This design was run with a modified .lib file in place of the original IHP SG13G2 PDK's. Gate delays, capacitances and power were changed (see the excerpt below), so these are not the results of the original IHP SG13G2. The PDK's .lef, .gds and wire RC files are unchanged.

--- src/rtl/key_pkg.sv ---
// Shared types and helpers for the push-button debouncer.
package key_pkg;

    typedef enum logic [1:0] {
        IDLE,
        PRESS_WAIT,
        PRESSED,
        RELEASE_WAIT
    } deb_state_t;

    localparam int unsigned CLK_HZ = 50000000;

    function automatic int unsigned cycles_from_ms(input int unsigned ms);
        return (CLK_HZ / 1000) * ms;
    endfunction

endpackage

--- src/rtl/debounce_channel.sv ---
// One key channel: 2-flop synchroniser, debounce FSM and counter.
// Auto-repeat on held keys is built only when KEY_REPEAT_EN is defined.
module debounce_channel
    import key_pkg::*;
#(
    parameter int unsigned DEBOUNCE_CYCLES = 8
`ifdef KEY_REPEAT_EN
    ,
    parameter int unsigned REPEAT_DELAY_CYCLES = 20,
    parameter int unsigned REPEAT_RATE_CYCLES  = 6
`endif
) (
    input  logic clk_i,
    input  logic rst_ni,
    input  logic key_n_i,
    output logic level_o,
    output logic press_o,
    output logic release_o
);

    localparam int unsigned CntW = $clog2(DEBOUNCE_CYCLES + 1);
    localparam logic [CntW-1:0] CntLast = CntW'(DEBOUNCE_CYCLES - 1);

    logic [1:0]      sync_q;
    logic            ksync;
    deb_state_t      state_q, state_d;
    logic [CntW-1:0] cnt_q, cnt_d;
    logic            press_q, press_d, accept_press;
    logic            release_q, release_d;

    // Raw key is active-low; ksync is 1 while pressed.
    assign ksync = ~sync_q[1];

    always_comb begin
        state_d      = state_q;
        cnt_d        = cnt_q;
        accept_press = 1'b0;
        release_d    = 1'b0;
        unique case (state_q)
            IDLE: begin
                if (ksync) begin
                    state_d = PRESS_WAIT;
                    cnt_d   = CntW'(1);
                end
            end
            PRESS_WAIT: begin
                if (!ksync) begin
                    state_d = IDLE;
                    cnt_d   = '0;
                end else if (cnt_q == CntLast) begin
                    state_d      = PRESSED;
                    cnt_d        = '0;
                    accept_press = 1'b1;
                end else begin
                    cnt_d = cnt_q + CntW'(1);
                end
            end
            PRESSED: begin
                if (!ksync) begin
                    state_d = RELEASE_WAIT;
                    cnt_d   = CntW'(1);
                end
            end
            RELEASE_WAIT: begin
                if (ksync) begin
                    state_d = PRESSED;
                    cnt_d   = '0;
                end else if (cnt_q == CntLast) begin
                    state_d   = IDLE;
                    cnt_d     = '0;
                    release_d = 1'b1;
                end else begin
                    cnt_d = cnt_q + CntW'(1);
                end
            end
            default: begin
                state_d = IDLE;
                cnt_d   = '0;
            end
        endcase
    end

`ifdef KEY_REPEAT_EN
    localparam int unsigned RepMax =
        (REPEAT_DELAY_CYCLES > REPEAT_RATE_CYCLES) ? REPEAT_DELAY_CYCLES : REPEAT_RATE_CYCLES;
    localparam int unsigned RepW = $clog2(RepMax + 1);

    logic [RepW-1:0] rep_cnt_q, rep_cnt_d;
    logic            rep_phase_q, rep_phase_d;
    logic            rep_fire;

    // Counts only while the key stays in PRESSED; any exit clears it, so a
    // release glitch restarts the initial delay.
    always_comb begin
        rep_cnt_d   = '0;
        rep_phase_d = 1'b0;
        rep_fire    = 1'b0;
        if (state_q == PRESSED && ksync) begin
            rep_phase_d = rep_phase_q;
            if (rep_cnt_q == (rep_phase_q ? RepW'(REPEAT_RATE_CYCLES - 1)
                                          : RepW'(REPEAT_DELAY_CYCLES - 1))) begin
                rep_fire    = 1'b1;
                rep_phase_d = 1'b1;
            end else begin
                rep_cnt_d = rep_cnt_q + RepW'(1);
            end
        end
    end

    always_ff @(posedge clk_i or negedge rst_ni) begin
        if (!rst_ni) begin
            rep_cnt_q   <= '0;
            rep_phase_q <= 1'b0;
        end else begin
            rep_cnt_q   <= rep_cnt_d;
            rep_phase_q <= rep_phase_d;
        end
    end

    assign press_d = accept_press | rep_fire;
`else
    assign press_d = accept_press;
`endif

    always_ff @(posedge clk_i or negedge rst_ni) begin
        if (!rst_ni) begin
            sync_q    <= 2'b11;
            state_q   <= IDLE;
            cnt_q     <= '0;
            press_q   <= 1'b0;
            release_q <= 1'b0;
        end else begin
            sync_q    <= {sync_q[0], key_n_i};
            state_q   <= state_d;
            cnt_q     <= cnt_d;
            press_q   <= press_d;
            release_q <= release_d;
        end
    end

    assign level_o   = (state_q == PRESSED) || (state_q == RELEASE_WAIT);
    assign press_o   = press_q;
    assign release_o = release_q;

endmodule

--- src/rtl/key_debouncer.sv ---
// Debounces N_KEYS active-low push-buttons into clean level and press/release strobes.
// Define KEY_REPEAT_EN to add auto-repeat press strobes on held keys.
module key_debouncer
    import key_pkg::*;
#(
    parameter int unsigned N_KEYS              = 4,
    parameter int unsigned DEBOUNCE_CYCLES     = cycles_from_ms(20),
    parameter int unsigned REPEAT_DELAY_CYCLES = 25000000,
    parameter int unsigned REPEAT_RATE_CYCLES  = 5000000
) (
    input  logic              CLOCK_50,
    input  logic              RESET_N,
    input  logic [N_KEYS-1:0] KEY,
    output logic [N_KEYS-1:0] key_level,
    output logic [N_KEYS-1:0] key_press,
    output logic [N_KEYS-1:0] key_release
);

    if (DEBOUNCE_CYCLES < 2 || REPEAT_DELAY_CYCLES < 1 || REPEAT_RATE_CYCLES < 1) begin : g_bad_cfg
        $error("key_debouncer: invalid cycle parameters");
    end

    for (genvar i = 0; i < N_KEYS; i++) begin : g_ch
        debounce_channel #(
            .DEBOUNCE_CYCLES     (DEBOUNCE_CYCLES)
`ifdef KEY_REPEAT_EN
            ,
            .REPEAT_DELAY_CYCLES (REPEAT_DELAY_CYCLES),
            .REPEAT_RATE_CYCLES  (REPEAT_RATE_CYCLES)
`endif
        ) u_ch (
            .clk_i     (CLOCK_50),
            .rst_ni    (RESET_N),
            .key_n_i   (KEY[i]),
            .level_o   (key_level[i]),
            .press_o   (key_press[i]),
            .release_o (key_release[i])
        );
    end

endmodule

--- config.mk ---
export PLATFORM = ihp-sg13g2
export DESIGN_NAME = key_debouncer
export DESIGN_NICKNAME = d
export VERILOG_FILES = /design/src/rtl/key_pkg.sv /design/src/rtl/debounce_channel.sv /design/src/rtl/key_debouncer.sv
export SDC_FILE = /design/constraint.sdc
export NUM_CORES = 1
export LEC_CHECK = 0
export BUFFER_PORTS_ARGS = -buffer_cell sg13g2_buf_1
export CORE_AREA = 22 22 175 194
export CTS_CLUSTER_SIZE = 4
export DETAILED_ROUTE_END_ITERATION = 7
export DIE_AREA = 0 0 197 216
export LIB_FILES = /design/modified/sg13g2_stdcell_typ_1p20V_25C.lib
export SLEW_MARGIN = 25
export SYNTH_ARGS = -nofsm -noshare
export SYNTH_HDL_FRONTEND = slang
export SYNTH_SLANG_ARGS = --single-unit
--- constraint.sdc ---
create_clock -name CLOCK_50 -period 1.13 [get_ports CLOCK_50]
set_input_delay 0.226 -clock CLOCK_50 [delete_from_list [all_inputs] [get_ports CLOCK_50]]
set_output_delay 0.226 -clock CLOCK_50 [all_outputs]
set_load 0.05 [all_outputs]
--- ihp-sg13g2_excerpts/config.mk ---
# From ihp-sg13g2/config.mk (excerpt)
# A value set with ?= is a default, which the design's own settings replace.
export DONT_USE_CELLS += \
sg13g2_lgcp_1 \
sg13g2_sighold \
sg13g2_slgcp_1 \
sg13g2_dfrbp_2
export MIN_ROUTING_LAYER    ?= Metal2
export MAX_ROUTING_LAYER    ?= Metal5
--- ihp-sg13g2_excerpts/tech.lef ---
# From ihp-sg13g2/lef/sg13g2_tech.lef (excerpt)
LAYER Metal1
  TYPE ROUTING ;
  DIRECTION HORIZONTAL ;
  PITCH 0.42 ;
  WIDTH 0.16 ;
END Metal1
LAYER Metal2
  TYPE ROUTING ;
  DIRECTION VERTICAL ;
  PITCH 0.48 ;
  WIDTH 0.20 ;
END Metal2
LAYER Metal3
  TYPE ROUTING ;
  DIRECTION HORIZONTAL ;
  PITCH 0.42 ;
  WIDTH 0.20 ;
END Metal3
LAYER Metal4
  TYPE ROUTING ;
  DIRECTION VERTICAL ;
  PITCH 0.48 ;
  WIDTH 0.20 ;
END Metal4
LAYER Metal5
  TYPE ROUTING ;
  DIRECTION HORIZONTAL ;
  PITCH 0.42 ;
  WIDTH 0.20 ;
END Metal5
# From ihp-sg13g2/lef/sg13g2_stdcell.lef (excerpt)
SITE CoreSite
  CLASS CORE ;
  SIZE 0.48 BY 3.78 ;
END CoreSite
--- ihp-sg13g2_excerpts/setRC.tcl ---
# From ihp-sg13g2/setRC.tcl (excerpt)
# Resistance in kohm and capacitance in pF, per um of wire. Final timing uses extracted values instead.
set_layer_rc -layer Metal2 -resistance 2.53519E-03 -capacitance 1.69121E-04
set_layer_rc -layer Metal3 -resistance 1.54329E-03 -capacitance 1.82832E-04
set_layer_rc -layer Metal4 -resistance 6.31424E-04 -capacitance 1.66454E-04
set_layer_rc -layer Metal5 -resistance 6.84051E-04 -capacitance 8.57431E-05
set_wire_rc -signal -resistance 2.07259E-03 -capacitance 1.73072E-04
set_wire_rc -clock -resistance 2.48603E-03 -capacitance 1.44812E-04
--- ihp-sg13g2_excerpts/modified/cells.lib ---
/* modified .lib: these are not the original PDK's values */
/* An excerpt, not the whole library; the values are the modified ones that the flow read. Cells:
   for some kinds of gate, the type with the most total area after synthesis. Some cells of the
   worst setup path after layout are included. Some of that path's arcs have their delay table, with
   only the index points near the path's slews and loads. Of an arc's conditions, only those that
   set its delay on the path are kept. Further tables are examples, with their first few index
   points only. Other cells, attributes and tables are omitted. */
/* /design/modified/sg13g2_stdcell_typ_1p20V_25C.lib (modified) */
library (sg13g2_stdcell_typ_1p20V_25C) {
  delay_model : table_lookup;
  capacitive_load_unit (1,pf);
  leakage_power_unit : "1pW";
  time_unit : "1ns";
  voltage_unit : "1V";
  nom_voltage : 1.2;
  power_lut_template (POWER_7x7ds1) {
    variable_1 : input_transition_time;
    variable_2 : total_output_net_capacitance;
  }
  lu_table_template (TIMING_DELAY_7x7ds1) {
    variable_1 : input_net_transition;
    variable_2 : total_output_net_capacitance;
  }
  power_lut_template (passive_POWER_7x1ds1) {
    variable_1 : input_transition_time;
  }
  cell (sg13g2_a21oi_1) {
    area : 9.072;
    cell_leakage_power : 99.595;
    pin (Y) {
      direction : "output";
      function : "!((A1*A2)+B1)";
      timing () {
        related_pin : "A1";
        timing_sense : negative_unate;
        timing_type : combinational;
        cell_rise (TIMING_DELAY_7x7ds1) {
          index_1 ("0.0186, 0.0966, 0.174");
          index_2 ("0.001, 0.0234");
          values ( \
            "0.0403428, 0.153685", \
            "0.0624771, 0.181599", \
            "0.0745935, 0.205069" \
          );
        }
      }
    }
    pin (A1) {
      direction : "input";
      capacitance : 0.00232072;
    }
    pin (A2) {
      direction : "input";
      capacitance : 0.00234811;
    }
    pin (B1) {
      direction : "input";
      capacitance : 0.00221628;
    }
  }
  cell (sg13g2_and2_1) {
    area : 9.072;
    cell_leakage_power : 155.499;
    pin (X) {
      direction : "output";
      function : "(A*B)";
    }
    pin (A) {
      direction : "input";
      capacitance : 0.00221203;
    }
    pin (B) {
      direction : "input";
      capacitance : 0.00220642;
    }
  }
  cell (sg13g2_and4_1) {
    area : 14.5152;
    pin (X) {
      direction : "output";
      function : "(A*B*C*D)";
      timing () {
        related_pin : "D";
        timing_sense : positive_unate;
        timing_type : combinational;
        cell_rise (TIMING_DELAY_7x7ds1) {
          index_1 ("0.0186, 0.0966, 0.174");
          index_2 ("0.001, 0.0234");
          values ( \
            "0.117322, 0.186913", \
            "0.1408, 0.210712", \
            "0.158043, 0.228834" \
          );
        }
      }
    }
    pin (A) {
      direction : "input";
      capacitance : 0.0020617;
    }
    pin (B) {
      direction : "input";
      capacitance : 0.00217134;
    }
    pin (C) {
      direction : "input";
      capacitance : 0.00216734;
    }
    pin (D) {
      direction : "input";
      capacitance : 0.00217426;
    }
  }
  cell (sg13g2_buf_1) {
    area : 7.2576;
    cell_leakage_power : 134.587;
    pin (X) {
      direction : "output";
      function : "A";
      timing () {
        related_pin : "A";
        timing_sense : positive_unate;
        timing_type : combinational;
        cell_rise (TIMING_DELAY_7x7ds1) {
          index_1 ("0.0186, 0.0966");
          index_2 ("0.001, 0.0234");
          values ( \
            "0.0367787, 0.0853331", \
            "0.061401, 0.110429" \
          );
        }
      }
    }
    pin (A) {
      direction : "input";
      capacitance : 0.00219549;
    }
  }
  cell (sg13g2_dfrbpq_1) {
    area : 48.9888;
    cell_leakage_power : 561.568;
    pin (Q) {
      direction : "output";
      function : "IQ";
      timing () {
        related_pin : "CLK";
        timing_sense : non_unate;
        timing_type : rising_edge;
        cell_rise (TIMING_DELAY_7x7ds1) {
          index_1 ("0.0186, 0.0966");
          index_2 ("0.001, 0.0234");
          values ( \
            "0.090661, 0.128502", \
            "0.112452, 0.150627" \
          );
        }
      }
    }
    pin (CLK) {
      direction : "input";
      capacitance : 0.00288047;
      internal_power () {
        rise_power (passive_POWER_7x1ds1) {
          index_1 ("0.0186, 0.0966");
          values ( \
            "0.00806416, 0.00778216" \
          );
        }
      }
    }
    pin (D) {
      direction : "input";
      capacitance : 0.0014764;
    }
    pin (RESET_B) {
      direction : "input";
      capacitance : 0.00529013;
    }
    ff (IQ,IQN) {
      clear : "RESET_B'";
      clocked_on : "CLK";
      next_state : "D";
    }
  }
  cell (sg13g2_inv_1) {
    area : 5.4432;
    cell_leakage_power : 39.062;
    pin (Y) {
      direction : "output";
      function : "!(A)";
      timing () {
        related_pin : "A";
        timing_sense : negative_unate;
        timing_type : combinational;
        cell_rise (TIMING_DELAY_7x7ds1) {
          index_1 ("0.0186, 0.0966, 0.174");
          index_2 ("0.001, 0.0234");
          values ( \
            "0.0197421, 0.081501", \
            "0.0382401, 0.122284", \
            "0.0474809, 0.154589" \
          );
        }
      }
    }
    pin (A) {
      direction : "input";
      capacitance : 0.00223661;
    }
  }
  cell (sg13g2_mux2_1) {
    area : 18.144;
    cell_leakage_power : 224.168;
    pin (X) {
      direction : "output";
      function : "(!S*A0)+(S*A1)";
      timing () {
        related_pin : "S";
        timing_sense : negative_unate;
        timing_type : combinational;
        when : "(A0 * !A1)";
        cell_rise (TIMING_DELAY_7x7ds1) {
          index_1 ("0.0186, 0.0966");
          index_2 ("0.001, 0.0234");
          values ( \
            "0.0878271, 0.140451", \
            "0.113136, 0.165839" \
          );
        }
      }
    }
    pin (A0) {
      direction : "input";
      capacitance : 0.00230786;
    }
    pin (A1) {
      direction : "input";
      capacitance : 0.00239423;
    }
    pin (S) {
      direction : "input";
      capacitance : 0.00419176;
    }
  }
  cell (sg13g2_nand3_1) {
    area : 9.072;
    cell_leakage_power : 67.1323;
    pin (Y) {
      direction : "output";
      function : "!(A*B*C)";
      timing () {
        related_pin : "C";
        timing_sense : negative_unate;
        timing_type : combinational;
        cell_fall (TIMING_DELAY_7x7ds1) {
          index_1 ("0.0186, 0.0966, 0.174");
          index_2 ("0.001, 0.0234");
          values ( \
            "0.0382912, 0.128984", \
            "0.0555382, 0.149921", \
            "0.0669256, 0.167623" \
          );
        }
      }
      internal_power () {
        related_pin : "C";
        rise_power (POWER_7x7ds1) {
          index_1 ("0.0186, 0.0966");
          index_2 ("0.001, 0.0234, 0.039");
          values ( \
            "0.00118747, 0.00119349, 0.00117348", \
            "0.00108027, 0.00113962, 0.00113669" \
          );
        }
      }
    }
    pin (A) {
      direction : "input";
      capacitance : 0.00236141;
    }
    pin (B) {
      direction : "input";
      capacitance : 0.00246778;
    }
    pin (C) {
      direction : "input";
      capacitance : 0.00244292;
    }
  }
  cell (sg13g2_nor2_1) {
    area : 7.2576;
    cell_leakage_power : 68.8265;
    pin (Y) {
      direction : "output";
      function : "!(A+B)";
      timing () {
        related_pin : "A";
        timing_sense : negative_unate;
        timing_type : combinational;
        cell_rise (TIMING_DELAY_7x7ds1) {
          index_1 ("0.0186, 0.0966, 0.174");
          index_2 ("0.001, 0.0234");
          values ( \
            "0.0222324, 0.091646", \
            "0.0347736, 0.108141", \
            "0.041588, 0.122534" \
          );
        }
      }
    }
    pin (A) {
      direction : "input";
      capacitance : 0.00243254;
    }
    pin (B) {
      direction : "input";
      capacitance : 0.00233525;
    }
  }
  cell (sg13g2_o21ai_1) {
    area : 9.072;
    cell_leakage_power : 77.2504;
    pin (Y) {
      direction : "output";
      function : "!((A1+A2)*B1)";
      timing () {
        related_pin : "A1";
        timing_sense : negative_unate;
        timing_type : combinational;
        cell_rise (TIMING_DELAY_7x7ds1) {
          index_1 ("0.0186, 0.0966, 0.174");
          index_2 ("0.001, 0.0234, 0.039");
          values ( \
            "0.0568153, 0.190083, 0.281336", \
            "0.0810461, 0.217627, 0.309121", \
            "0.0968014, 0.2412, 0.333029" \
          );
        }
      }
      internal_power () {
        related_pin : "B1";
        rise_power (POWER_7x7ds1) {
          index_1 ("0.0186, 0.0966");
          index_2 ("0.001, 0.0234, 0.039");
          values ( \
            "0.00136365, 0.00177718, 0.00177104", \
            "0.00124016, 0.00158713, 0.0016185" \
          );
        }
      }
    }
    pin (A1) {
      direction : "input";
      capacitance : 0.00262981;
    }
    pin (A2) {
      direction : "input";
      capacitance : 0.00260567;
    }
    pin (B1) {
      direction : "input";
      capacitance : 0.00250351;
    }
  }
  cell (sg13g2_or2_1) {
    area : 9.072;
    cell_leakage_power : 130.98;
    pin (X) {
      direction : "output";
      function : "(A+B)";
      timing () {
        related_pin : "B";
        timing_sense : positive_unate;
        timing_type : combinational;
        cell_fall (TIMING_DELAY_7x7ds1) {
          index_1 ("0.0966, 0.174");
          index_2 ("0.001, 0.0234");
          values ( \
            "0.106179, 0.165259", \
            "0.12658, 0.187024" \
          );
        }
      }
    }
    pin (A) {
      direction : "input";
      capacitance : 0.00288844;
    }
    pin (B) {
      direction : "input";
      capacitance : 0.00268763;
    }
  }
  cell (sg13g2_xor2_1) {
    area : 14.5152;
    cell_leakage_power : 158.943;
    pin (X) {
      direction : "output";
      function : "(A^B)";
      timing () {
        related_pin : "A";
        timing_sense : non_unate;
        timing_type : combinational;
        cell_rise (TIMING_DELAY_7x7ds1) {
          index_1 ("0.0186, 0.0966");
          index_2 ("0.001, 0.0234, 0.039");
          values ( \
            "0.0422829, 0.13728, 0.202344", \
            "0.0628845, 0.161112, 0.226387" \
          );
        }
      }
    }
    pin (A) {
      direction : "input";
      capacitance : 0.00442386;
    }
    pin (B) {
      direction : "input";
      capacitance : 0.00395442;
    }
  }
}
The following results are with the modified .lib, not the original.
After elaboration in Yosys (flattened, before gate mapping)

Index checks and enable logic that the tools add are counted.

$add $sub $neg: 4
Reduce and logical (&&, ||, !) cells: 16
Equality and inequality tests: 32
Multiplexer cells: 72

Operators with widths:

| kind                  | number |
|---|---|
| $mux 20               | 20 |
| $pmux 20 s4           | 4 |
| $add 20x1->20 const B | 4 |
| $eq 20x20->1 const B  | 4 |
| $mux 2                | 24 |
| $pmux 2 s4            | 4 |
| $mux 1                | 20 |
| $eq 2x2->1 const B    | 8 |
| $reduce_and 4->1      | 4 |
| $ne 3x1->1 const B    | 4 |
| $ne 3x3->1 const B    | 4 |
| $eq 2x1->1 const B    | 4 |
| $logic_not 2->1       | 4 |
| $ne 2x1->1 const B    | 4 |
| $ne 2x2->1 const B    | 4 |
| $reduce_and 2->1      | 4 |
| $logic_or 1x1->1      | 4 |

Bits in registers: 104

Logic depth before layout (Yosys ltp)

Depth after elaboration: 4
Depth in mapped cells: 8
Gate-level depth less buffers: 5

By module

From an unflattened synthesis, not the netlist that was laid out.

Cell total of the unflattened synthesis: 580
Area, all modules: 9862.9 µm²

By module, submodules not included:

| module                              | area an instance (µm²) | cells an instance | seq. area each (µm²) | times used |
|---|---|---|---|---|
| debounce_channel (g_ch[1].u_ch ...) | 2433.1                 | 141               | 1273.7               | 2 |
| debounce_channel (g_ch[3].u_ch)     | 2579.9                 | 157               | 1273.7               | 1 |
| debounce_channel (g_ch[0].u_ch)     | 2416.8                 | 141               | 1273.7               | 1 |

Worst setup path after synthesis

OpenSTA, ideal clock, no wires.

Path kind: reg-to-reg
From: register g_ch[3].u_ch.cnt_q[0]
To: register g_ch[3].u_ch.state_q[1]
Library setup time: 67 ps
Cell stages (with the launch flop): 8
Slack: 297 ps
Data arrival time: 766 ps
Path through: dfrbpq_1 -> buf_8 -> and4_1 -> buf_2 -> nand3_1 -> or4_1 -> or2_1 -> mux2_1

Word-level cells in the longest chain between the ends: 3

Ends and longest elaborated chain:

| what                                                      | line                                           | text |
|---|---|---|
| start: declaration                                        | debounce_channel.sv:27                         | `logic [CntW-1:0] cnt_q, cnt_d;` |
| start signal: assignment                                  | debounce_channel.sv:135                        | `cnt_q <= cnt_d;` |
| $eq 20x20->1 (*)                                          | debounce_channel.sv:50, debounce_channel.sv:68 |  |
| $ne 3x3->1 (no line) / $ne 3x1->1 (equally long branches) | -                                              |  |
| $reduce_and 4->1 (no line) (*)                            | -                                              |  |
| end signal: assignment                                    | debounce_channel.sv:134                        | `state_q <= state_d;` |
| end: declaration                                          | debounce_channel.sv:26                         | `deb_state_t state_q, state_d;` |

Every way passes the cells marked *; elsewhere a longest branch is shown, timed or not.
A chain may end at the register's enable or synchronous reset.

Final worst setup path

From: register g_ch[3].u_ch.cnt_q[3]
To: register g_ch[3].u_ch.state_q[1]

Same word-level chain as after synthesis.

Cells and area after synthesis, for the excerpt's cell types

Cells by type:

| cell type                     | number | total area (µm²) |
|---|---|---|
| dfrbpq_1                      | 104    | 5094.8 |
| o21ai_1                       | 72     | 653.2 |
| nand3_1                       | 70     | 635.0 |
| buf_1                         | 55     | 399.2 |
| a21oi_1                       | 40     | 362.9 |
| nor2_1                        | 46     | 333.8 |
| inv_1                         | 45     | 244.9 |
| xor2_1                        | 14     | 203.2 |
| and2_1                        | 14     | 127.0 |
| and4_1                        | 6      | 87.1 |
| mux2_1                        | 3      | 54.4 |
| or2_1                         | 6      | 54.4 |
| types not in the excerpt (17) | 192    | 1893.6 |
| total                         | 667    | 10143.7 |

Cell delays on the worst setup path of the routed design

With extracted wires. A load is pins plus wire; the timer also models wire resistance, so a delay can differ from the table's value at that load.

Path kind: reg-to-reg
Launch clock arrival: 0.2048 ns

Arc by arc:

| cell type | timing arc | edge in and out | input wire delay (ns) | slew at the input (ns) | load (pF) | arc delay (ns) |
|---|---|---|---|---|---|---|
| dfrbpq_1  | CLK -> Q   | rise -> rise    | 0.0000                | 0.0196                 | 0.0175    | 0.1187 |
| and4_1    | D -> X     | rise -> rise    | 0.0001                | 0.0457                 | 0.0185    | 0.1797 |
| nand3_1   | C -> Y     | rise -> fall    | 0.0002                | 0.0821                 | 0.0096    | 0.0881 |
| or4_1     | D -> X     | fall -> fall    | 0.0000                | 0.0685                 | 0.0325    | 0.2414 |
| or2_1     | B -> X     | fall -> fall    | 0.0006                | 0.1175                 | 0.0171    | 0.1544 |
| mux2_1    | S -> X     | fall -> rise    | 0.0001                | 0.0634                 | 0.0017    | 0.1040 |

Data arrival time: 1.0921 ns
Data required time: 1.2747 ns
Slack: 0.1827 ns

The following results are with the modified .lib, not the original.
==> run summary <==
The maximum root-to-sink buffer count was 2. The worst register-to-register path ends at g_ch[3].u_ch.state_q[1]. The die area was 0.0426 sq mm; the post-synthesis instance area was 0.0101 sq mm. After clock tree synthesis, the repair step resized 0 gates.

The number of setup buffers added after CTS is 0. The routed layout has 4773 vias. The run gives 4511 as the via count of the first global-routing pass. Initial cell density of the core: 39.1%. For the total routed wire length on the Metal2 layer, the log shows 9550 um. Clock-pin slew was measured on the worst setup and hold paths at 0.02 ns.

The checks that failed: max-fanout violations. Synthesis-to-layout area growth: 8.23%. After routing the design area is 0.0110 sq mm. Dividing the detail-routed wire length by the instance count gives 23.9 um.

Timing would allow up to 1060 MHz. Global routing used 5.33% of the available tracks across all layers. In this run, post-CTS hold repair placed 0 buffers. The final critical delay including setup and external delays is 0.947 ns. The tools report the startpoint of the most critical register-to-register path as g_ch[3].u_ch.cnt_q[3].

The tools report the total overflow reported by the global router as 0. The cell chosen for the clock root is sg13g2_buf_8. The tools report the number of warning messages in the yosys log as 1. For the worst setup path, the data arrival time is 1.09 ns. The register area was 0.00509 sq mm. In the final timing run, aggregate negative setup slack is 0 ns. Worst min-delay path category: in -> reg. From bottom edge to top edge, the die measures 216 um.

The slew at the pin closest to its max-slew limit came out at 0.232 ns. Buffers placed on the I/O ports in this run total 17. The tools report the endpoint of the worst hold-timing path as g_ch[2].u_ch.sync_q[0].

Summed over all nets, wire length on Metal3 after detailed routing comes to 6590 um. STA classifies the critical path startpoint as a register. In this run the static leakage power is 1010 nW. The type of the worst setup path is reg -> reg.

Synthesis inferred 104 register bits. Setup violations remaining at the end of the flow were counted as 0. Synthesis produced 667 cells.

The first TritonRoute pass finished after 5 iterations. The fill cell instance count of the final layout came out at 1576. For the floorplan core area, the log shows 0.0260 sq mm. The net count of the finished layout is 698. Summing all placed instances gives a cell area of 0.0102 sq mm.

The ratio of cells with drive above 1 in the final layout is 4.44%, and the final hold slack is 0.0936 ns. The clock arrives with 0.00842 ns of skew. Entering global routing, the biggest net connects 17 pins. TritonCTS created 17 clock buffers. The power density over the cells was 604 mW/mm^2; the period utilization was 83.8%.

Clock net sink count: 104. The number of max-slew violations in the final report came out at 0. For the worst relative slew slack, the log shows 90.8%. TritonCTS built the clock tree. The clock reaches the later pin of the worst-skew pair after 0.21 ns.

The beginning of the worst hold path is KEY[2]. For the number of max-fanout violations in the final report, the log shows 1. Vias per cell: 6.84. The register area share after synthesis was 50.2%; the mean area per synthesized cell was 15.2 sq um. The library cell used most frequently in the layout, excluding fill and tap cells, is sg13g2_dfrbpq_1. Across the run, the number of max-cap violations was 0.

The top cell types in the final layout, fill and taps aside, are 104 x sg13g2_dfrbpq_1, 72 x sg13g2_o21ai_1, 70 x sg13g2_nand3_1, 64 x sg13g2_buf_1, 61 x sg13g2_nand2_1. The first routing iteration left 309 violations. Measured in cells, the most critical reg-to-reg path has a length of 5. The largest fanout of any net on the critical path was 8. The maximum VDD drop was 15.7 mV; the remaining antenna violation count after routing was 0. The run finished, with violations left. The final layout contains routed wiring with a total length of 16700 um. The H-tree generated during clock tree synthesis spans 4 levels.

The number of antenna violations at the first check in global routing came out at 0. For this run, design rule violations remaining after detail routing come to 0. Final hold violation count: 0.

The first global-routing pass estimated 27500 um of wire. During I/O placement, the number of pins put on the boundary was 18. The die is 197 um wide. The number of antenna diodes in the final layout is 0. The logs give 533 um for the wire length on Metal4 and 45 for the number of standard-cell rows in the floorplan. Synthesis produced a netlist with a net count of 673.

The netlist uses 29 different library cells. The worst hold path passes through 2 cells. The number of tap instances is 0, and the critical path data required time is 1.27 ns. The area taken by multi-input logic gates is 0.00432 sq mm, and the internal reg-to-reg setup slack is 0.18 ns.

The run gives 12500 um as the post-detailed-placement half-perimeter wirelength. Setup repair after global routing left no endpoint under its margin. Routability-driven placement finished with a final weighted congestion of 0.489.

STA classifies the critical path endpoint as a register.
per-layer routing:
metal	share of wire, %	vias to the layer above	GRT usage (%)
Metal1	-	2453	-
Metal2	57	2179	14.6
Metal3	39	139	7.50
Metal4	3.2	2	0
Metal5	0.19	-	0
cell type report:
cell class / instances / area share [%]
Sequential cell: 104 / 46.4
Multi-Input combinational cell: 456 / 39.3
Clock buffer: 25 / 7.49
Timing Repair Buffer: 68 / 4.56
Inverter: 45 / 2.23
Yosys cell counts (all sizes together):
cell type,n,area (sq um)
o21ai,72,653
nand2,61,443
and2,14,127
a21o,6,76.2
nor2,46,334
nand3b,3,38.1
nor3,23,209
nor4,14,174
nand2b,8,72.6
or4,2,29.0
a21oi,40,363
nor2b,4,36.3
nand4,37,403
dfrbpq,104,5090
xnor2,6,87.1
or2,6,54.4
buf,62,488
a22oi,16,174
or3,1,12.7
and3,4,50.8
mux2,3,54.4
nand3,70,635
and4,6,87.1
inv,45,245
xor2,14,203
registers in the layout (all words and copies together), names as in the netlist:
| signal | flops |
|---|---|
| g_ch.u_ch.cnt_q | 80 |
| g_ch.u_ch.press_o | 4 |
| g_ch.u_ch.release_o | 4 |
| g_ch.u_ch.state_q | 8 |
| g_ch.u_ch.sync_q | 8 |
worst max-delay path, stage by stage, from the launching register on:
cell             delay [ns]
sg13g2_dfrbpq_1        0.12
sg13g2_and4_1          0.18
sg13g2_nand3_1         0.09
sg13g2_or4_1           0.24
sg13g2_or2_1           0.15
sg13g2_mux2_1          0.10
stage by stage:
stage                     setup slack (ns)  instances  util [%]  power [mW]
final                                0.183        698      42.3        6.63
after global routing                0.0946        698      42.3        6.85
after CTS                            0.193        698      42.3        6.68
after detailed placement             0.187        673      39.1        3.97
after global placement               0.223        673      39.1        3.95
after floorplan                      0.297        667         -        3.86
how the worst max path moves through the flow:
stage	from	endpoint	cells past startpoint
after global placement	g_ch[3].u_ch.cnt_q[3]	g_ch[3].u_ch.state_q[1]	5
after global routing	g_ch[3].u_ch.cnt_q[0]	g_ch[3].u_ch.cnt_q[13]	6
final	g_ch[3].u_ch.cnt_q[3]	g_ch[3].u_ch.state_q[1]	5
after CTS	g_ch[3].u_ch.cnt_q[2]	g_ch[3].u_ch.state_q[1]	5
after floorplan	g_ch[3].u_ch.cnt_q[0]	g_ch[3].u_ch.state_q[1]	7
after detailed placement	g_ch[3].u_ch.cnt_q[2]	g_ch[3].u_ch.state_q[1]	5
where the power goes:
group	internal, mW	total (mW)	switching [mW]
sequential	3.69	3.73	0.0399
combinational	0.0498	0.218	0.168
clock	1.61	2.69	1.08
cell families (layout without fill, tap and decap cells):
family,Yosys count,count (layout),share of synthesized area [%]
buffers and inverters,107,138,7.23
and+or+nand+nor,299,299,26.7
DFF,104,104,50.2
muxes,3,3,0.537
AOI/OAI and AO/OA,134,134,12.5
xor gates and xnor gates,20,20,2.86
Note: power is estimated with default switching activity, not from simulation.
